Note: the PDK is modified. The flow below ran on ASAP7 with modified .lib files, in which the cells' delays, pin capacitances and power were randomly rescaled. The results are therefore not those of the original ASAP7. The other PDK files (.lef, .gds, wire RC) are unchanged.

[src/rtl/raven_bus_pkg.sv]
// raven_bus_pkg: shared bus-cycle states, region encoding and default wait/timeout constants
package raven_bus_pkg;
  typedef enum logic [2:0] {SYNC, IDLE, WAIT, ACK, ERR} bus_state_t;
  typedef enum logic [1:0] {REG_NONE, REG_ROM, REG_RAM, REG_IO} region_t;
  localparam int WAIT_ROM_DEF     = 2;
  localparam int WAIT_RAM_DEF     = 0;
  localparam int WAIT_IO_DEF      = 4;
  localparam int BERR_TIMEOUT_DEF = 64;
  function automatic region_t decode_region(input logic rom, input logic ram, input logic io);
    return rom ? REG_ROM : ram ? REG_RAM : io ? REG_IO : REG_NONE;
  endfunction
endpackage

[src/rtl/cpu_clk_edge.sv]
// cpu_clk_edge: one clk_in-cycle pulse on each rising edge of the sampled cpu_clk level
module cpu_clk_edge (
  input  logic clk_in,
  input  logic reset,
  input  logic cpu_clk,
  output logic cpu_rise
);
  logic cpu_clk_q;
  always_ff @(posedge clk_in)
    if (reset) cpu_clk_q <= 1'b0;
    else cpu_clk_q <= cpu_clk;
  assign cpu_rise = cpu_clk & ~cpu_clk_q;
endmodule

[src/rtl/dtack_gen.sv]
// dtack_gen: 68000 DTACK/BERR generator counting CPU-clock wait states per decoded region
module dtack_gen
  import raven_bus_pkg::*;
#(
  parameter int WAIT_ROM     = WAIT_ROM_DEF,
  parameter int WAIT_RAM     = WAIT_RAM_DEF,
  parameter int WAIT_IO      = WAIT_IO_DEF,
  parameter int BERR_TIMEOUT = BERR_TIMEOUT_DEF,
  parameter int CNT_W        = 8
) (
  input  logic clk_in,
  input  logic reset,
  input  logic cpu_clk,
  input  logic as_n,
  input  logic cs_rom,
  input  logic cs_ram,
  input  logic cs_io,
  input  logic io_rdy,
  output logic dtack_n,
  output logic berr_n,
  output logic busy
);
  localparam logic [CNT_W-1:0] T_ROM  = CNT_W'(WAIT_ROM);
  localparam logic [CNT_W-1:0] T_RAM  = CNT_W'(WAIT_RAM);
  localparam logic [CNT_W-1:0] T_IO   = CNT_W'(WAIT_IO);
  localparam logic [CNT_W-1:0] T_BERR = CNT_W'(BERR_TIMEOUT);
  localparam logic [CNT_W-1:0] MAX    = '1;
  bus_state_t state, next;
  region_t region, region_d;
  logic [CNT_W-1:0] target, target_d, wait_cnt, to_cnt;
  logic as_q, cpu_rise, ack_ok, zero_ok, timeout;
  cpu_clk_edge u_edge (.clk_in(clk_in), .reset(reset), .cpu_clk(cpu_clk), .cpu_rise(cpu_rise));
  always_comb begin
    region_d = decode_region(cs_rom, cs_ram, cs_io);
    target_d = region_d == REG_ROM ? T_ROM : region_d == REG_RAM ? T_RAM : region_d == REG_IO ? T_IO : '0;
    zero_ok  = target_d == '0 && region_d != REG_NONE && (region_d != REG_IO || io_rdy);
    ack_ok   = wait_cnt >= target && region != REG_NONE && (region != REG_IO || io_rdy);
    timeout  = to_cnt >= T_BERR;
    next     = state;
    case (state)
      SYNC:     next = as_q ? IDLE : SYNC;
      IDLE:     next = as_q ? IDLE : zero_ok ? ACK : WAIT;
      WAIT:     next = as_q ? IDLE : ack_ok ? ACK : timeout ? ERR : WAIT;
      ACK, ERR: next = as_q ? IDLE : state;
      default:  next = SYNC;
    endcase
  end
  assign busy = state == WAIT || state == ACK || state == ERR;
  always_ff @(posedge clk_in) begin
    if (reset) begin
      state    <= SYNC;
      as_q     <= 1'b0;
      region   <= REG_NONE;
      target   <= '0;
      wait_cnt <= '0;
      to_cnt   <= '0;
      dtack_n  <= 1'b1;
      berr_n   <= 1'b1;
    end else begin
      as_q    <= as_n;
      state   <= next;
      // outputs release on the same edge that first sees as_q high
      dtack_n <= !(state == ACK && !as_q);
      berr_n  <= !(state == ERR && !as_q);
      if (state == IDLE && !as_q) begin
        region   <= region_d;
        target   <= target_d;
        wait_cnt <= '0;
        to_cnt   <= '0;
      end else if (state == WAIT && cpu_rise) begin
        wait_cnt <= wait_cnt == MAX ? wait_cnt : wait_cnt + 1'b1;
        to_cnt   <= to_cnt == MAX ? to_cnt : to_cnt + 1'b1;
      end
    end
  end
endmodule
[config.mk]
export PLATFORM = asap7
export DESIGN_NAME = dtack_gen
export DESIGN_NICKNAME = d
export VERILOG_FILES = /design/src/rtl/raven_bus_pkg.sv /design/src/rtl/cpu_clk_edge.sv /design/src/rtl/dtack_gen.sv
export SDC_FILE = /design/constraint.sdc
export NUM_CORES = 1
export LEC_CHECK = 0
export BC_NLDM_LIB_FILES = /design/modified/asap7sc7p5t_AO_RVT_FF_nldm_211120.lib /design/modified/asap7sc7p5t_INVBUF_RVT_FF_nldm_220122.lib /design/modified/asap7sc7p5t_OA_RVT_FF_nldm_211120.lib /design/modified/asap7sc7p5t_SIMPLE_RVT_FF_nldm_211120.lib /design/modified/asap7sc7p5t_SEQ_RVT_FF_nldm_220123.lib
export BUFFER_PORTS_ARGS = -buffer_cell BUFx4_ASAP7_75t_R
export CAP_MARGIN = 20
export CORE_ASPECT_RATIO = 1.1
export CORE_MARGIN = 2.5
export CORE_UTILIZATION = 47
export CORNER = BC
export DETAILED_ROUTE_END_ITERATION = 10
export GPL_ROUTABILITY_DRIVEN = 0
export PLACE_DENSITY_LB_ADDON = 0.12
export SLEW_MARGIN = 10
export SYNTH_ARGS = -nofsm -noshare
export SYNTH_HDL_FRONTEND = slang
export SYNTH_SLANG_ARGS = --single-unit
export TNS_END_PERCENT = 100
[constraint.sdc]
# times in ps, capacitances in fF
create_clock -name clk_in -period 185 [get_ports clk_in]
set_input_delay 37 -clock clk_in [delete_from_list [all_inputs] [get_ports clk_in]]
set_output_delay 37 -clock clk_in [all_outputs]
set_load 5 [all_outputs]
[asap7_excerpts/config.mk]
# From asap7/config.mk (excerpt)
# The design's config.mk overrides what is set with ?=.
export DONT_USE_CELLS          = *x1p*_ASAP7* *xp*_ASAP7*
export DONT_USE_CELLS          += SDF* ICG*
export IO_PLACER_H             ?= M4
export IO_PLACER_V             ?= M5
export MIN_ROUTING_LAYER       ?= M2
export MIN_CLK_ROUTING_LAYER   ?= M4
export MAX_ROUTING_LAYER       ?= M7
[asap7_excerpts/tech.lef]
# From asap7/lef/asap7_tech_1x_201209.lef (excerpt)
LAYER M1
  TYPE ROUTING ;
  DIRECTION VERTICAL ;
  PITCH 0.036 ;
  WIDTH 0.018 ;
END M1
LAYER M2
  TYPE ROUTING ;
  DIRECTION HORIZONTAL ;
  WIDTH 0.018 ;
  PITCH 0.045 0.036 ;
END M2
LAYER M3
  TYPE ROUTING ;
  DIRECTION VERTICAL ;
  PITCH 0.036 ;
  WIDTH 0.018 ;
END M3
LAYER M4
  TYPE ROUTING ;
  DIRECTION HORIZONTAL ;
  PITCH 0.048 ;
  WIDTH 0.024 ;
END M4
LAYER M5
  TYPE ROUTING ;
  DIRECTION VERTICAL ;
  PITCH 0.048 ;
  WIDTH 0.024 ;
END M5
LAYER M6
  TYPE ROUTING ;
  DIRECTION HORIZONTAL ;
  PITCH 0.064 ;
  WIDTH 0.032 ;
END M6
LAYER M7
  TYPE ROUTING ;
  DIRECTION VERTICAL ;
  PITCH 0.064 ;
  WIDTH 0.032 ;
  TYPE ROUTING ;
  DIRECTION VERTICAL ;
END M7
# From asap7/lef/asap7sc7p5t_28_R_1x_220121a.lef (excerpt)
SITE asap7sc7p5t
  CLASS CORE ;
  SIZE 0.054 BY 0.270 ;
END asap7sc7p5t
[asap7_excerpts/setRC.tcl]
# From asap7/setRC.tcl (excerpt)
# Resistance in kohm and capacitance in fF, per um of wire. Final timing uses extracted values instead.
set_layer_rc -layer M2 -resistance 4.62311E-02 -capacitance 1.84542E-01
set_layer_rc -layer M3 -resistance 3.63251E-02 -capacitance 1.53955E-01
set_layer_rc -layer M4 -resistance 2.03083E-02 -capacitance 1.89434E-01
set_layer_rc -layer M5 -resistance 1.93005E-02 -capacitance 1.71593E-01
set_layer_rc -layer M6 -resistance 1.18619E-02 -capacitance 1.76146E-01
set_layer_rc -layer M7 -resistance 1.25311E-02 -capacitance 1.47030E-01
set_wire_rc -signal -resistance 3.23151E-02 -capacitance 1.73323E-01
set_wire_rc -clock -resistance 5.13971E-02 -capacitance 1.44549E-01
[asap7_excerpts/modified/cells.lib]
/* modified .lib: these are not the original PDK's values */
/* An excerpt, not the whole library; the values are the modified ones that the flow read. Cells:
   for some kinds of gate, the type with the most total area after synthesis of run 1. It also
   covers part of the worst setup path after layout of run 1. Delay tables are given for some arcs
   of that path, cut to the rows and columns near its slews and loads. Of an arc's conditions, only
   those that set its delay on the path are kept. The other tables are samples, cut to their first
   index points. Units and nominal conditions, the same in each file, are given once. Everything
   else is left out. */
/* /design/modified/asap7sc7p5t_AO_RVT_FF_nldm_211120.lib (modified) */
library (asap7sc7p5t_AO_RVT_FF_nldm_211120) {
  delay_model : table_lookup;
  capacitive_load_unit (1,ff);
  leakage_power_unit : "1pW";
  time_unit : "1ps";
  voltage_unit : "1V";
  nom_voltage : 0.77;
  lu_table_template (delay_template_7x7_x1) {
    variable_1 : input_net_transition;
    variable_2 : total_output_net_capacitance;
  }
  power_lut_template (power_template_7x7_x1) {
    variable_1 : input_transition_time;
    variable_2 : total_output_net_capacitance;
  }
  cell (AO21x1_ASAP7_75t_R) {
    area : 0.08748;
    pin (Y) {
      direction : output;
      function : "(A1 * A2) + (B)";
      max_capacitance : 46.08;
      timing () {
        related_pin : "B";
        timing_sense : positive_unate;
        timing_type : combinational;
        when : "(!A1 * A2)";
        cell_rise (delay_template_7x7_x1) {
          index_1 ("5, 10, 20, 40");
          index_2 ("0.72, 1.44");
          values ( \
            "8.06754, 9.73261", \
            "9.2288, 10.872", \
            "10.8836, 12.5607", \
            "13.1, 14.7845" \
          );
        }
      }
    }
    pin (A1) {
      direction : input;
      capacitance : 0.923812;
    }
    pin (A2) {
      direction : input;
      capacitance : 0.944918;
    }
    pin (B) {
      direction : input;
      capacitance : 0.94535;
    }
  }
  cell (AO31x2_ASAP7_75t_R) {
    area : 0.23328;
    leakage_power () {
      value : 147.402;
    }
    pin (Y) {
      direction : output;
      function : "(A1 * A2 * A3) + (B)";
      max_capacitance : 92.16;
      internal_power () {
        related_pin : "B";
        when : "(!A1 * !A2 * !A3)";
        rise_power (power_template_7x7_x1) {
          index_1 ("5, 10");
          index_2 ("1.44, 2.88, 5.76");
          values ( \
            "0.195433, 0.207353, 0.219888", \
            "0.182317, 0.192314, 0.204934" \
          );
        }
      }
    }
    pin (A1) {
      direction : input;
      capacitance : 1.84255;
    }
    pin (A2) {
      direction : input;
      capacitance : 1.72493;
    }
    pin (A3) {
      direction : input;
      capacitance : 1.70992;
    }
    pin (B) {
      direction : input;
      capacitance : 1.484;
    }
  }
}
/* /design/modified/asap7sc7p5t_INVBUF_RVT_FF_nldm_220122.lib (modified) */
library (asap7sc7p5t_INVBUF_RVT_FF_nldm_211120) {
  lu_table_template (delay_template_7x7_x1) {
    variable_1 : input_net_transition;
    variable_2 : total_output_net_capacitance;
  }
  cell (BUFx2_ASAP7_75t_R) {
    area : 0.0729;
    leakage_power () {
      value : 124.379;
    }
    pin (Y) {
      direction : output;
      function : "A";
      max_capacitance : 92.16;
    }
    pin (A) {
      direction : input;
      capacitance : 0.877104;
    }
  }
  cell (BUFx4_ASAP7_75t_R) {
    area : 0.10206;
    pin (Y) {
      direction : output;
      function : "A";
      max_capacitance : 184.32;
      timing () {
        related_pin : "A";
        timing_sense : positive_unate;
        timing_type : combinational;
        cell_rise (delay_template_7x7_x1) {
          index_1 ("5, 10");
          index_2 ("2.88, 5.76");
          values ( \
            "11.6622, 13.3959", \
            "12.6704, 14.4457" \
          );
        }
      }
    }
    pin (A) {
      direction : input;
      capacitance : 0.884588;
    }
  }
  cell (INVx1_ASAP7_75t_R) {
    area : 0.04374;
    leakage_power () {
      value : 32.9424;
    }
    pin (Y) {
      direction : output;
      function : "!A";
      max_capacitance : 46.08;
      timing () {
        related_pin : "A";
        timing_sense : negative_unate;
        timing_type : combinational;
        cell_rise (delay_template_7x7_x1) {
          index_1 ("20, 40, 80");
          index_2 ("2.88, 5.76");
          values ( \
            "8.51938, 12.5493", \
            "11.3636, 16.2226", \
            "15.2963, 21.8377" \
          );
        }
      }
    }
    pin (A) {
      direction : input;
      capacitance : 0.820459;
    }
  }
}
/* /design/modified/asap7sc7p5t_OA_RVT_FF_nldm_211120.lib (modified) */
library (asap7sc7p5t_OA_RVT_FF_nldm_211120) {
  lu_table_template (delay_template_7x7_x1) {
    variable_1 : input_net_transition;
    variable_2 : total_output_net_capacitance;
  }
  cell (OAI21x1_ASAP7_75t_R) {
    area : 0.11664;
    leakage_power () {
      value : 153.845;
    }
    pin (Y) {
      direction : output;
      function : "(!A1 * !A2) + (!B)";
      max_capacitance : 46.08;
      timing () {
        related_pin : "A1";
        timing_sense : negative_unate;
        timing_type : combinational;
        cell_rise (delay_template_7x7_x1) {
          index_1 ("5, 10, 20");
          index_2 ("0.72, 1.44");
          values ( \
            "3.81205, 4.77002", \
            "4.56476, 5.5077", \
            "5.82095, 6.98725" \
          );
        }
      }
    }
    pin (A1) {
      direction : input;
      capacitance : 1.61097;
    }
    pin (A2) {
      direction : input;
      capacitance : 1.4026;
    }
    pin (B) {
      direction : input;
      capacitance : 1.79256;
    }
  }
}
/* /design/modified/asap7sc7p5t_SIMPLE_RVT_FF_nldm_211120.lib (modified) */
library (asap7sc7p5t_SIMPLE_RVT_FF_nldm_250407) {
  lu_table_template (delay_template_7x7) {
    variable_1 : input_net_transition;
    variable_2 : total_output_net_capacitance;
  }
  power_lut_template (power_template_7x7) {
    variable_1 : input_transition_time;
    variable_2 : total_output_net_capacitance;
  }
  cell (AND3x1_ASAP7_75t_R) {
    area : 0.08748;
    cell_leakage_power : 61.2582;
    leakage_power () {
      value : 61.2582;
    }
    pin (Y) {
      direction : output;
      function : "(A * B * C)";
      max_capacitance : 46.08;
      timing () {
        related_pin : "B";
        timing_sense : positive_unate;
        timing_type : combinational;
        cell_rise (delay_template_7x7) {
          index_1 ("5, 10, 20");
          index_2 ("2.88, 5.76");
          values ( \
            "12.1512, 16.2307", \
            "12.6321, 16.7132", \
            "13.593, 17.6725" \
          );
        }
      }
      internal_power () {
        related_pin : "C";
        rise_power (power_template_7x7) {
          index_1 ("5, 10");
          index_2 ("0.72, 1.44");
          values ( \
            "0.293321, 0.301287", \
            "0.284672, 0.292552" \
          );
        }
      }
    }
    pin (A) {
      direction : input;
      capacitance : 0.699055;
    }
    pin (B) {
      direction : input;
      capacitance : 0.655318;
    }
    pin (C) {
      direction : input;
      capacitance : 0.690596;
    }
  }
  cell (NAND2x1_ASAP7_75t_R) {
    area : 0.08748;
    cell_leakage_power : 82.5158;
    leakage_power () {
      value : 82.5158;
    }
    pin (Y) {
      direction : output;
      function : "(!A) + (!B)";
      max_capacitance : 46.08;
      timing () {
        related_pin : "A";
        timing_sense : negative_unate;
        timing_type : combinational;
        cell_rise (delay_template_7x7) {
          index_1 ("5, 10");
          index_2 ("0.72, 1.44, 2.88");
          values ( \
            "5.11826, 6.43975, 9.00854", \
            "6.20003, 7.52941, 10.1157" \
          );
        }
      }
    }
    pin (A) {
      direction : input;
      capacitance : 1.17609;
    }
    pin (B) {
      direction : input;
      capacitance : 1.1778;
    }
  }
  cell (NOR2x1_ASAP7_75t_R) {
    area : 0.08748;
    cell_leakage_power : 40.8269;
    leakage_power () {
      value : 40.8269;
    }
    pin (Y) {
      direction : output;
      function : "(!A * !B)";
      max_capacitance : 46.08;
      timing () {
        related_pin : "A";
        timing_sense : negative_unate;
        timing_type : combinational;
        cell_rise (delay_template_7x7) {
          index_1 ("5, 10");
          index_2 ("0.72, 1.44");
          values ( \
            "4.73646, 6.05516", \
            "5.58723, 6.94802" \
          );
        }
      }
    }
    pin (A) {
      direction : input;
      capacitance : 1.38359;
    }
    pin (B) {
      direction : input;
      capacitance : 1.40232;
    }
  }
  cell (OR3x1_ASAP7_75t_R) {
    area : 0.08748;
    cell_leakage_power : 89.5522;
    leakage_power () {
      value : 89.5522;
    }
    pin (Y) {
      direction : output;
      function : "(A) + (B) + (C)";
      max_capacitance : 46.08;
      timing () {
        related_pin : "A";
        timing_sense : positive_unate;
        timing_type : combinational;
        cell_rise (delay_template_7x7) {
          index_1 ("5, 10, 20");
          index_2 ("0.72, 1.44, 2.88");
          values ( \
            "9.18669, 11.1008, 14.6885", \
            "10.4808, 12.3974, 15.992", \
            "12.2485, 14.1927, 17.8365" \
          );
        }
      }
    }
    pin (A) {
      direction : input;
      capacitance : 0.947858;
    }
    pin (B) {
      direction : input;
      capacitance : 0.889121;
    }
    pin (C) {
      direction : input;
      capacitance : 0.937089;
    }
  }
}
/* /design/modified/asap7sc7p5t_SEQ_RVT_FF_nldm_220123.lib (modified) */
library (asap7sc7p5t_SEQ_RVT_FF_nldm_220123) {
  lu_table_template (delay_template_7x7) {
    variable_1 : input_net_transition;
    variable_2 : total_output_net_capacitance;
  }
  power_lut_template (passive_power_template_7x1) {
    variable_1 : input_transition_time;
  }
  cell (DFFHQNx1_ASAP7_75t_R) {
    area : 0.2916;
    leakage_power () {
      value : 223.033;
    }
    pin (QN) {
      direction : output;
      function : "IQN";
      max_capacitance : 46.08;
      timing () {
        related_pin : "CLK";
        timing_sense : non_unate;
        timing_type : rising_edge;
        cell_fall (delay_template_7x7) {
          index_1 ("20, 40");
          index_2 ("2.88, 5.76");
          values ( \
            "26.1088, 31.1601", \
            "28.3431, 33.3943" \
          );
        }
      }
    }
    pin (CLK) {
      direction : input;
      capacitance : 0.699493;
      internal_power () {
        when : "(!D * !QN)";
        fall_power (passive_power_template_7x1) {
          index_1 ("5, 10, 20");
          values ( \
            "0.664244, 0.658882, 0.65411" \
          );
        }
      }
    }
    pin (D) {
      direction : input;
      capacitance : 0.832609;
    }
    ff (IQN,IQNN) {
      clocked_on : "CLK";
      next_state : "!D";
    }
  }
}
Results with the modified .lib:
## Yosys cells after proc, flatten, opt, wreduce, memory -nomap -nowiden

Cells that the tools add are included.

- Output and inout port bits: 3
- Register bits after elaboration: 33
- Logic and storage cells: 66
- Bits of input ports: 8

- Reductions and logical operators: 23
- Magnitude comparators: 2
- Eq/ne operators: 12
- $add $sub $neg: 2
- Muxes and demuxes: 14
- Bitwise logic cells: 4

Operators with widths:

| operator | number |
|---|---|
| two-way mux 3 bit | 7 |
| adder 8 x 1 -> 8 bit (second input constant) | 2 |
| equality test 8 bit (second input constant) | 2 |
| case mux 3 bit (4 select lines) | 1 |
| greater-or-equal comparator 8 x 7 -> 1 bit (second input constant) | 1 |
| greater-or-equal comparator 8 bit | 1 |
| logical AND 1 bit | 8 |
| logical NOT 8 bit | 1 |
| two-way mux 2 bit | 4 |
| equality test 3 x 2 -> 1 bit (second input constant) | 2 |
| inequality test 2 bit (second input constant) | 3 |
| equality test 2 bit (second input constant) | 2 |
| logical OR 1 bit | 4 |
| AND reduction 2 bit | 2 |
| nonzero test 2 bit | 2 |
| OR reduction 2 bit | 2 |
| equality test 3 x 1 -> 1 bit (second input constant) | 1 |
| equality test 3 bit (second input constant) | 1 |
| logical NOT 1 bit | 3 |
| logical NOT 3 bit | 1 |
| NOT 1 bit | 3 |
| equality test 2 x 1 -> 1 bit (second input constant) | 1 |
| two-way mux 1 bit | 2 |
| bitwise AND 1 bit | 1 |

## Longest topological paths before layout

Gate-level depths: netlist of run 1.

- Depth in word-level cells: 13
- Gate-level depth with buffers: 6
- Gate-level depth less buffers: 4

## Modules after synthesis

A second synthesis of run 1 with hierarchy kept.

- Cell total of the unflattened synthesis: 167
- Area, all modules: 21.389 um^2

By module, submodules not included:

| module | instances | cells each | area an instance (um^2) | seq. area each (um^2) |
|---|---|---|---|---|
| dtack_gen | 1 | 163 | 20.747 | 7.582 |
| cpu_clk_edge | 1 | 4 | 0.642 | 0.292 |

## Least setup slack after synthesis of run 1

OpenSTA, ideal clock, no wires.

- Path kind: register -> register
- From: reg to_cnt[0]
- To: reg to_cnt[7]
- Buffers on the path: 0
- Data arrival time: 128.1 ps
- Slack: 48.2 ps
- Library setup time: 8.7 ps
- Stages on the path, launching flop included: 5
- Clock period less this slack: 136.8 ps
- Required time: 176.3 ps
- Cell sequence: DFFHQNx1 > OR4x2 > OR3x2 > OR3x1 > AOI21x1

- Longest elaborated chain between the ends: 3
- Elaborated cells between the ends (all ways): 4
- Those cells by class: add/sub (1); eq/ne (1); bitwise (1); reduce/logical (1)

Ends and longest elaborated chain:

| element | RTL line | RTL |
|---|---|---|
| from (decl) | dtack_gen.sv:30 | `logic [CNT_W-1:0] target, target_d, wait_cnt, to_cnt;` |
| from (signal assigned) | dtack_gen.sv:72 | `to_cnt <= to_cnt == MAX ? to_cnt : to_cnt + 1'b1;` |
| parallel branches: the longest is 3 deep, another holds adder 8 x 1 -> 8 bit | - |  |

Parallel ways; which one is timed is not known.
A chain may end at the register's enable or synchronous reset.

## Worst setup path in the final report of run 1

- From: reg state[2]
- To: out busy

- Longest elaborated chain between the ends: 3
- Elaborated cells between the ends (all ways): 5
- Those cells by class: eq/ne (3); reduce/logical (2)

Ends and longest elaborated chain:

| element | RTL line | RTL |
|---|---|---|
| from (decl) | dtack_gen.sv:28 | `bus_state_t state, next;` |
| from (signal assigned) | dtack_gen.sv:61 | `state <= next;` |
| equality test 3 x 2 -> 1 bit | dtack_gen.sv:48 | `assign busy = state == WAIT \|\| state == ACK \|\| state == ERR;` |
| logical OR 1 bit | dtack_gen.sv:48 |  |
| logical OR 1 bit (*) | dtack_gen.sv:48 |  |
| to (decl) | dtack_gen.sv:21 | `output logic busy` |

Mark *: on every way between the ends. The rest lies on a longest branch, timed or not.

## The excerpt's cells in the synthesized netlist of run 1

Cells by type:

| cell | number | total area (um^2) |
|---|---|---|
| DFFHQNx1 | 27 | 7.873 |
| AO31x2 | 6 | 1.400 |
| AND3x1 | 15 | 1.312 |
| OR3x1 | 13 | 1.137 |
| INVx1 | 21 | 0.919 |
| NAND2x1 | 10 | 0.875 |
| OAI21x1 | 7 | 0.816 |
| AO21x1 | 7 | 0.612 |
| NOR2x1 | 5 | 0.437 |
| BUFx2 | 5 | 0.364 |
| types not in the excerpt (18) | 45 | 5.176 |
| total | 161 | 20.922 |

## Worst setup path after layout of run 1, arc by arc

Loads are pin plus wire capacitance. Wire resistance can move a delay away from a plain table lookup.

- Path kind: register -> output
- Clock arrival at the launching flip-flop: 27.4 ps

Arc by arc:

| cell | pins | edges | wire delay to the input (ps) | slew at the input (ps) | fanout | load capacitance (fF) | arc delay (ps) | arrival at the output (ps) |
|---|---|---|---|---|---|---|---|---|
| DFFHQNx1 | CLK -> QN | rise -> fall | 0.0 | 27.4 | 6 | 5.38 | 31.1 | 58.4 |
| INVx1 | A -> Y | fall -> rise | 0.4 | 21.7 | 6 | 5.42 | 12.2 | 71.1 |
| AND3x1 | B -> Y | rise -> rise | 0.4 | 19.5 | 4 | 5.02 | 16.4 | 87.9 |
| AO21x1 | B -> Y | rise -> rise | 0.4 | 18.0 | 1 | 0.93 | 11.0 | 99.3 |
| BUFx4 | A -> Y | rise -> rise | 0.1 | 7.2 | 1 | 5.23 | 13.2 | 112.5 |

- Data arrival time: 113.3 ps
- Required time: 148.0 ps
- Slack: 34.7 ps

Results with the modified .lib:
==> run_results.csv, run 1 <==
group,metric,value,unit
clock_tree,cts_htree_levels,1,
global_routing,grt.overflow.total,0,
timing,period_minus_slack,150,ps
critical_path,worst-endpoint-required,148,ps
clock_tree,path_clk_slew,27,ps
route,drc_viols,0,
logic_synthesis,syn-num-nets,169,
run,max_cap_viol_count,0,
clock_tree,clock-sinks,27,
clock_tree,cts_hold_buffers,0,
logic_synthesis,synth-seq-area-share,37.6,%
critical_path,reg2reg_setup_slack,42,ps
logic_synthesis,synth.distinct_cells,28,
power,peakVddDrop,3.86,mV
logic_synthesis,post-synth-top-area-cell,"DFFHQNx1_ASAP7_75t_R",
final_layout,final_common_cell,"DFFHQNx1_ASAP7_75t_R",
floorplan,rows,25,
floorplan,fp.dieW,11.4,um
critical_path,cp-end-kind,"output port",
final_layout,finalNetCount,181,
floorplan,die-height,12.0,um
critical_path,critical_path.cell_chain,"INVx1, AND3x1, AO21x1, BUFx4",
clock_tree,clock_path_buffers,2,
logic_synthesis,netlist_instances,161,
clock_tree,cts_resized,0,
logic_synthesis,syn_area_per_cell,0.130,um^2
timing,transition_at_the_pin_with_the_smallest_max_transition_slack,50.0,ps
clock_tree,clockRootBuffer,"BUFx2_ASAP7_75t_R",
critical_path,setup.worst_path.start_class,"flop",
power,power.density_cell_area,14300,nW/um^2
timing,finalSetupViolations,0,
final_layout,antenna-diode-count,0,
timing,setup_repair_after_global_routing_missed_its_margin,"no",
timing,post-route-period-util,81.3,%
critical_path,critPathMaxStageDelay,31,ps
floorplan,start_util,49.1,%
critical_path,worst_r2r_endpoint,"to_cnt[7]",
critical_path,crit_path_max_fanout,6,
placement,dp_hpwl,259,um
timing,finalHoldViolCount,0,
timing,worst_clock_skew,2.98,ps
clock_tree,cts_buffers,3,
logic_synthesis,postSynthRegisterBits,27,
final_layout,multi_input_comb_area,11.8,um^2
route,drt_first_pass_iters,2,
logic_synthesis,top_post_synthesis_cells_by_area,"DFFHQNx1_ASAP7_75t_R, AO31x2_ASAP7_75t_R, AND3x1_ASAP7_75t_R",
route,drt-wirelength-per-cell,1.55,um
route,viasPerCell,6.44,
critical_path,critPathSlowestCell,"DFFHQNx1_ASAP7_75t_R",
timing,setup_total_negative_slack,0,ps
route,final_antenna_net_count,0,
power,design_power_total,336,uW
route,wl_m4,23,um
floorplan,placeable_core_region,42.6,um^2
clock_tree,postCtsSetupBuffers,0,
logic_synthesis,yosys.area.top_type_share,37.6,%
clock_tree,clock_tree_from_tritoncts,"done",
critical_path,cp.arrival,113,ps
floorplan,io_pins,11,
final_layout,ff_latch_area,7.87,um^2
final_layout,design_area,23.5,um^2
floorplan,die_area,136,um^2
worst_hold_path,min_path_cells,2,
worst_hold_path,hold_path.class,"in2reg",
final_layout,areaGrowthSynthToFinish,12.2,%
placement,placement.io_buffers,10,
worst_hold_path,hp-start,"as_n",
route,totalWireLength,345,um
route,via_count,1430,
final_layout,drive_above_1_share,22.7,%
placement,post-place-cells,218,
route,dr_wl_m3,168,um
route,drt_first_iter_violations,44,
timing,maxClockFrequency,6650,MHz
timing,maxSlewViolCount,0,
power,cellLeakagePower,17.8,nW
logic_synthesis,yosysWarningCount,1,
global_routing,grt_max_degree,22,
clock_tree,insertion_delay,27,ps
final_layout,final-instance-count-excl-fill,222,
critical_path,worstReg2RegStart,"to_cnt[0]",
outcome,result_of_the_run,"finished clean",
worst_hold_path,min_to,"as_q",
global_routing,grt_first_pass_wirelength,583,um
final_layout,fillCellCount,231,
timing,max-slew-margin-rel,84.4,%
critical_path,reg2reg_depth,4,
logic_synthesis,post_synth_instance_area,20.9,um^2
final_layout,final_util,55.0,%
placement,placed_inst_area,23.2,um^2
global_routing,grt_pass1_vias,1317,
critical_path,setup.worst_path.class,"reg2out",
final_layout,most-common-layout-cells,"DFFHQNx1_ASAP7_75t_R, INVx1_ASAP7_75t_R, AND3x1_ASAP7_75t_R, OR3x1_ASAP7_75t_R",
route,detail_route.wirelength.m2,144,um
global_routing,global_route_total_usage_across_every_layer,3.12,%
-- where the power goes --
group	switching (mW)	internal, mW
combinational	0.0188	0.0103
sequential	0.00372	0.201
clock	0.0848	0.0167
total	0.107	0.228
-- routing by layer --
metal,share of wire (%),vias up,global-route usage (%)
M3,49,41,5.78
M5,2.3,0,0.701
M1,-,603,-
M7,0,-,0
M2,42,777,7.36
M6,0,0,0
M4,6.7,9,1.29
-- registers in the layout, indices dropped and copies added (netlist names) --
name and cells:
wait_cnt 8, u_edge.cpu_clk_q 1, berr_n 1, state 3
region 2, dtack_n 1, as_q 1, to_cnt 8
target 2
-- critical path, delay by kind of cell (launching register included) --
kind	cells	cell delay, ps
flops	1	31
buf+inv	2	25
simple gates	1	16
compound gates	1	11
-- cell families after synthesis --
family,count (synthesis),share of synthesized area (%)
compound gates,35,23.3
buf+inv,26,6.13
simple gates,73,33.0
flops,27,37.6
-- Yosys cell counts (all sizes together) --
cell type,n
NOR3,2
AOI221,1
AOI211,1
AND5,1
OR5,3
BUF,5
AND2,6
AOI21,4
DFFHQN,27
OR3,14
OA21,1
AO21,7
AO221,1
NOR2,5
AND3,15
AND4,2
INV,21
AO32,1
AO31,6
OAI21,7
OA211,4
OR2,3
OR4,12
OAI22,1
OA31,1
NAND2,10
-- final cells by class --
class                           instances  share of cell area, %
Sequential cell                        27                   33.5
Tap cell                               50                   6.21
Multi-Input combinational cell        108                   50.1
Clock inverter                          1                  0.186
Timing Repair Buffer                   12                   5.09
Inverter                               21                   3.91
Clock buffer                            3                  0.932
-- metrics by stage --
stage                     hold slack (ps)  setup WS (ps)
final                                17.9           34.7
after global routing                 16.5           30.6
after CTS                            17.8           35.4
after detailed placement             24.5           39.9
after global placement               24.4           40.6
after floorplan                      23.9           48.2
-- worst max-delay path by stage --
stage / cells after the start / to / startpoint
finish: 4 / busy / state[2]
global route: 4 / busy / state[2]
CTS: 4 / busy / state[2]
detailed placement: 6 / wait_cnt[7] / cpu_clk
global placement: 6 / wait_cnt[7] / cpu_clk
floorplan: 4 / to_cnt[7] / to_cnt[0]
Power figures use the tool's default switching activity.
==> inputs of run 2 (changes only) <==
ABC_AREA = 1   (was unset)
clock period = 150 ps   (was 185 ps; I/O delays follow)
Results with the modified .lib:
==> run 2 against run 1 <==
Net effect: critical path depth did not move; sequential share of layout area fell by 0.85 points; synthesized cell count rose by 15%; via count fell by 6.4%; sequential power rose by 28%; count of clock-buffer cells in the layout did not move; largest power group unchanged.
==> run_results.csv, run 2 <==
group,metric,value,unit
outcome,result_of_the_run,"finished clean",
worst_hold_path,hold_path.class,"in2reg",
power,peakVddDrop,3.76,mV
timing,setup_total_negative_slack,0,ps
route,wl_m4,8,um
timing,post-route-period-util,85.4,%
critical_path,critPathMaxStageDelay,31,ps
logic_synthesis,synth.distinct_cells,29,
timing,maxClockFrequency,7810,MHz
logic_synthesis,netlist_instances,185,
logic_synthesis,post-synth-top-area-cell,"DFFHQNx1_ASAP7_75t_R",
final_layout,final_util,55.5,%
clock_tree,path_clk_slew,27,ps
clock_tree,clock-sinks,27,
timing,worst_clock_skew,3.42,ps
global_routing,grt_pass1_vias,1409,
clock_tree,postCtsSetupBuffers,0,
final_layout,areaGrowthSynthToFinish,10.9,%
floorplan,fp.dieW,11.5,um
floorplan,die-height,12.1,um
critical_path,worstSetupStartpoint,"state[1]",
final_layout,top_regs,"to_cnt (8), wait_cnt (8), state (3)",
timing,period_minus_slack,128,ps
final_layout,most-common-layout-cells,"INVx1_ASAP7_75t_R, DFFHQNx1_ASAP7_75t_R, OAI21x1_ASAP7_75t_R, NAND2x1_ASAP7_75t_R, AND2x2_ASAP7_75t_R",
power,power.density_cell_area,19300,nW/um^2
clock_tree,cts_htree_levels,1,
logic_synthesis,synth_async_sr_flop_share,0,%
timing,finalSetupViolations,0,
route,final_antenna_net_count,0,
clock_tree,cts_buffers,3,
floorplan,die_area,139,um^2
logic_synthesis,synth-seq-area-share,36.2,%
timing,transition_at_the_pin_with_the_smallest_max_transition_slack,64.4,ps
logic_synthesis,post_synth_instance_area,21.7,um^2
logic_synthesis,yosysWarningCount,1,
clock_tree,cts_hold_buffers,0,
final_layout,fillCellCount,251,
global_routing,grt_first_pass_wirelength,575,um
global_routing,grt_max_degree,18,
critical_path,critical_path.cell_chain,"INVx2, AND2x2, AO21x1, BUFx4",
clock_tree,cts_resized,0,
route,topRoutingLayerUsed,"M5",
placement,placement.io_buffers,10,
critical_path,setup.worst_path.start_class,"flop",
route,drt_first_pass_iters,2,
critical_path,crit_path_max_fanout,5,
route,drc_viols,0,
floorplan,rows,25,
clock_tree,insertion_delay,28,ps
final_layout,ff_latch_area,7.87,um^2
timing,setup_repair_after_global_routing_missed_its_margin,"no",
clock_tree,clock_path_buffers,2,
timing,maxSlewViolCount,0,
route,viasPerCell,5.44,
power,cellLeakagePower,19.1,nW
timing,max-slew-margin-rel,79.9,%
final_layout,finalNetCount,205,
final_layout,drive_above_1_share,26.5,%
timing,hold_slack,11.4,ps
placement,post-place-cells,242,
floorplan,start_util,50.1,%
route,via_count,1339,
critical_path,cp.arrival,98,ps
route,detail_route.wirelength.m2,138,um
critical_path,worst-endpoint-required,120,ps
global_routing,grt.overflow.total,0,
route,totalWireLength,327,um
critical_path,critPathSlowestCell,"DFFHQNx1_ASAP7_75t_R",
logic_synthesis,top_post_synthesis_cells_by_area,"DFFHQNx1_ASAP7_75t_R, OAI21x1_ASAP7_75t_R, INVx1_ASAP7_75t_R",
critical_path,worstReg2RegStart,"wait_cnt[0]",
route,dr_wl_m3,157,um
logic_synthesis,syn_area_per_cell,0.117,um^2
critical_path,cp-end-kind,"output port",
global_routing,global_route_total_usage_across_every_layer,3.02,%
final_layout,antenna-diode-count,0,
logic_synthesis,yosys.area.top_type_share,36.2,%
logic_synthesis,synth_ff_type,"DFFHQNx1_ASAP7_75t_R",
logic_synthesis,synthMostInstantiatedCell,"INVx1_ASAP7_75t_R",
worst_hold_path,hp-start,"as_n",
clock_tree,clock_tree_from_tritoncts,"done",
critical_path,critical_path.top_delay_family,"flip-flops",
floorplan,placeable_core_region,43.4,um^2
route,drt_first_iter_violations,22,
critical_path,reg2reg_setup_slack,35,ps
timing,finalHoldViolCount,0,
floorplan,io_pins,11,
critical_path,crit_buf_inv,2,
route,drt-wirelength-per-cell,1.33,um
final_layout,multi_input_comb_area,11.3,um^2
placement,dp_hpwl,263,um
logic_synthesis,yosys-top-cells-count,"INVx1_ASAP7_75t_R, DFFHQNx1_ASAP7_75t_R, OAI21x1_ASAP7_75t_R",
logic_synthesis,syn-num-nets,193,
final_layout,final-instance-count-excl-fill,246,
run,max_cap_viol_count,0,
critical_path,setup.worst_path.class,"reg2out",
final_layout,final_common_cell,"INVx1_ASAP7_75t_R",
logic_synthesis,postSynthRegisterBits,27,
power,design_power_total,465,uW
clock_tree,clockRootBuffer,"BUFx2_ASAP7_75t_R",
-- run 2: cell types whose count changed after synthesis, sizes merged, moves of 4 or more --
cell | before | now
OAI21 | 7 | 25
OA21 | 1 | 7
OR3 | 14 | 1
AND2 | 6 | 16
OR4 | 12 | 1
INV | 21 | 49
AO31 | 6 | 0
AOI21 | 4 | 0
NAND2 | 10 | 18
-- run 2: path summary, 6_finish.rpt --
path,to,cells after the start
worst min register to register,to_cnt[2],2
worst max-delay path,busy,4
worst min-delay path,as_q,2
worst max register to register,wait_cnt[2],7
-- run 2: area by class of cell --
| type | instances | area share (%) |
|---|---|---|
| clock buffers | 3 | 0.908 |
| clock inverters | 1 | 0.182 |
| inverters | 49 | 9.20 |
| multi-input cells | 106 | 46.7 |
| flip-flops and latches | 27 | 32.7 |
| well taps | 50 | 6.05 |
| repair buffers | 10 | 4.24 |
-- run 2: metrics by stage --
step	setup slack [ps]	area, um^2
3_3_place_gp	35.9	23.8
5_1_grt	19.0	24.1
4_1_cts	21.6	24.1
2_1_floorplan	41.9	21.7
6_report	21.9	24.1
3_5_place_dp	34.7	23.8
-- run 2: cell families (layout without fill, tap and decap cells) --
group	after synthesis	in the layout	share of synthesized area, %
AOI/OAI and AO/OA	41	41	21.5
xor gates and xnor gates	3	3	2.28
buffers and inverters	52	63	11.9
DFF	27	27	36.2
and+or+nand+nor	62	62	28.1
-- run 2: worst reg2reg max path: stages (launching register included) --
cell and delay (ps):
DFFHQNx1_ASAP7_75t_R 32, NOR2x1_ASAP7_75t_R 12, AND4x2_ASAP7_75t_R 17, NAND3x1_ASAP7_75t_R 6
OAI21x1_ASAP7_75t_R 26, OAI21x1_ASAP7_75t_R 10, INVx1_ASAP7_75t_R 3, AND2x2_ASAP7_75t_R 7
-- run 2: where the power goes --
part / internal (mW) / switching (mW) / total [mW] / leakage [nW]
Combinational: 0.0282 / 0.0505 / 0.0787 / 12.4
Clock: 0.0205 / 0.102 / 0.123 / 0.203
Sequential: 0.254 / 0.00886 / 0.263 / 6.44
Total: 0.303 / 0.162 / 0.465 / 19.1
-- run 2: per-layer routing --
metal  vias up  track usage (%)
M7           -                0
M6           0                0
M5           0             1.60
M4          11            0.760
M3          23             6.07
M2         709             6.24
M1         596                -
==> inputs of run 3 (changes only) <==
CTS_BUF_LIST = BUFx4_ASAP7_75t_R BUFx8_ASAP7_75t_R   (was unset)
SKIP_CTS_REPAIR_TIMING = 1   (was unset)
clock period = 170 ps   (was 150 ps; I/O delays follow)
Results with the modified .lib:
==> run 3 against run 2 <==
Net effect: design area grew 0.36%; non-clock buffer count stayed put; critical path type unchanged; first-iteration DRC count rose by 73%; via count grew 2.4%; sequential share of layout area decreased by 0.12 points; flip-flop and latch count stayed put; die area stayed put; count of clock-buffer cells in the layout unchanged; total power decreased by 8.6%; hold slack improved by 4.0 ps; largest power group unchanged.
==> run_results.csv, run 3 (same netlist as run 2, synthesis figures left out) <==
group,metric,value,unit
route,final_antenna_net_count,0,
timing,setup_total_negative_slack,0,ps
power,cellLeakagePower,19.2,nW
clock_tree,path_clk_slew,16,ps
final_layout,final_util,55.7,%
critical_path,cp-end-kind,"output port",
final_layout,multi_input_comb_area,11.3,um^2
floorplan,fp.dieW,11.5,um
global_routing,grtUsagem4,0.760,%
clock_tree,clock_tree_from_tritoncts,"done",
timing,setup_repair_after_global_routing_missed_its_margin,"no",
global_routing,grt_use_m2,6.10,%
power,power.density_cell_area,17600,nW/um^2
final_layout,drive_above_1_share,26.5,%
final_layout,most-common-layout-cells,"INVx1_ASAP7_75t_R, DFFHQNx1_ASAP7_75t_R, OAI21x1_ASAP7_75t_R, NAND2x1_ASAP7_75t_R, AND2x2_ASAP7_75t_R",
clock_tree,cts_htree_levels,1,
timing,period_minus_slack,131,ps
timing,worst_clock_skew,2.26,ps
timing,finalSetupViolations,0,
route,drt-wirelength-per-cell,1.32,um
floorplan,io_pins,11,
clock_tree,clock_path_buffers,2,
timing,maxClockFrequency,7620,MHz
clock_tree,clock-sinks,27,
global_routing,global_route_total_usage_across_every_layer,2.98,%
final_layout,top_regs,"to_cnt (8), wait_cnt (8), state (3)",
route,via_count,1371,
route,drc_viols,0,
global_routing,grt_first_pass_wirelength,567,um
timing,transition_at_the_pin_with_the_smallest_max_transition_slack,60.5,ps
floorplan,rows,25,
floorplan,placeable_core_region,43.4,um^2
floorplan,start_util,50.1,%
floorplan,die-height,12.1,um
run,max_cap_viol_count,0,
final_layout,ff_latch_area,7.87,um^2
floorplan,die_area,139,um^2
clock_tree,clockRootBuffer,"BUFx4_ASAP7_75t_R",
global_routing,grt_max_degree,18,
global_routing,grt.overflow.total,0,
placement,dp_hpwl,266,um
outcome,result_of_the_run,"finished clean",
route,drt_first_iter_violations,38,
power,peakVddDrop,4.13,mV
critical_path,crit_path_max_fanout,5,
clock_tree,cts_buffers,3,
final_layout,fillCellCount,244,
route,wl_m4,13,um
final_layout,antenna-diode-count,0,
timing,maxSlewViolCount,0,
final_layout,finalNetCount,205,
global_routing,grt_util_m3,6.22,%
route,totalWireLength,324,um
global_routing,gr-max-usage-layer,"M3",
critical_path,cp.arrival,97,ps
final_layout,final_common_cell,"INVx1_ASAP7_75t_R",
route,detail_route.wirelength.m2,131,um
timing,finalHoldViolCount,0,
power,design_power_total,425,uW
global_routing,grt_pass1_vias,1379,
critical_path,setup.worst_path.class,"reg2out",
placement,placement.io_buffers,10,
final_layout,areaGrowthSynthToFinish,11.3,%
clock_tree,insertion_delay,28,ps
final_layout,design_area,24.2,um^2
timing,max-slew-margin-rel,81.1,%
timing,hold_slack,15.4,ps
placement,placed_inst_area,23.8,um^2
route,drt_first_pass_iters,2,
critical_path,worst-endpoint-required,136,ps
timing,post-route-period-util,77.2,%
critical_path,setup.worst_path.start_class,"flop",
route,dr_wl_m3,161,um
worst_hold_path,hold_path.class,"in2reg",
route,viasPerCell,5.57,
[run 3: cell types whose count changed in the layout (fill, tap and decap cells not counted)]
| cell | before | now |
|---|---|---|
| BUFx2_ASAP7_75t_R | 3 | 0 |
| BUFx4_ASAP7_75t_R | 10 | 13 |
[run 3: layout make-up]
| cell class | instances | share of cell area [%] |
|---|---|---|
| Multi-Input combinational cell | 106 | 46.6 |
| Sequential cell | 27 | 32.6 |
| Inverter | 49 | 9.17 |
| Tap cell | 50 | 6.03 |
| Timing Repair Buffer | 10 | 4.22 |
| Clock buffer | 3 | 1.27 |
| Clock inverter | 1 | 0.181 |
[run 3: metal layers]
metal,vias up,part of all wire (%)
M3,31,50
M4,11,4.0
M7,-,0
M6,0,0
M1,596,-
M2,731,40
M5,2,5.6
[run 3: power by group]
group	total [mW]	leakage (nW)	internal [mW]	switching (mW)
Combinational	0.0690	12.4	0.0248	0.0441
Clock	0.123	0.343	0.0309	0.0916
Sequential	0.233	6.44	0.225	0.00784
[run 3: through the flow]
step / worst slack [ps] / instances
final: 38.7 / 246
after global routing: 36.2 / 246
after CTS: 38.4 / 246
after detailed placement: 54.3 / 242
after global placement: 55.9 / 242
after floorplan: 61.9 / 185
[run 3: final timing paths]
path                            cells past startpoint   startpoint          end  slack [ps]
worst max-delay path                                4     state[1]         busy          39
worst min-delay path                                2         as_n         as_q          15
worst max register to register                      7  wait_cnt[0]  wait_cnt[5]          57
worst min register to register                      2    to_cnt[2]    to_cnt[2]          25
[run 3: worst max-delay path, stage by stage, from the launching register on]
cell and delay (ps):
DFFHQNx1_ASAP7_75t_R 29, INVx2_ASAP7_75t_R 6, AND2x2_ASAP7_75t_R 8, AO21x1_ASAP7_75t_R 12, BUFx4_ASAP7_75t_R 14
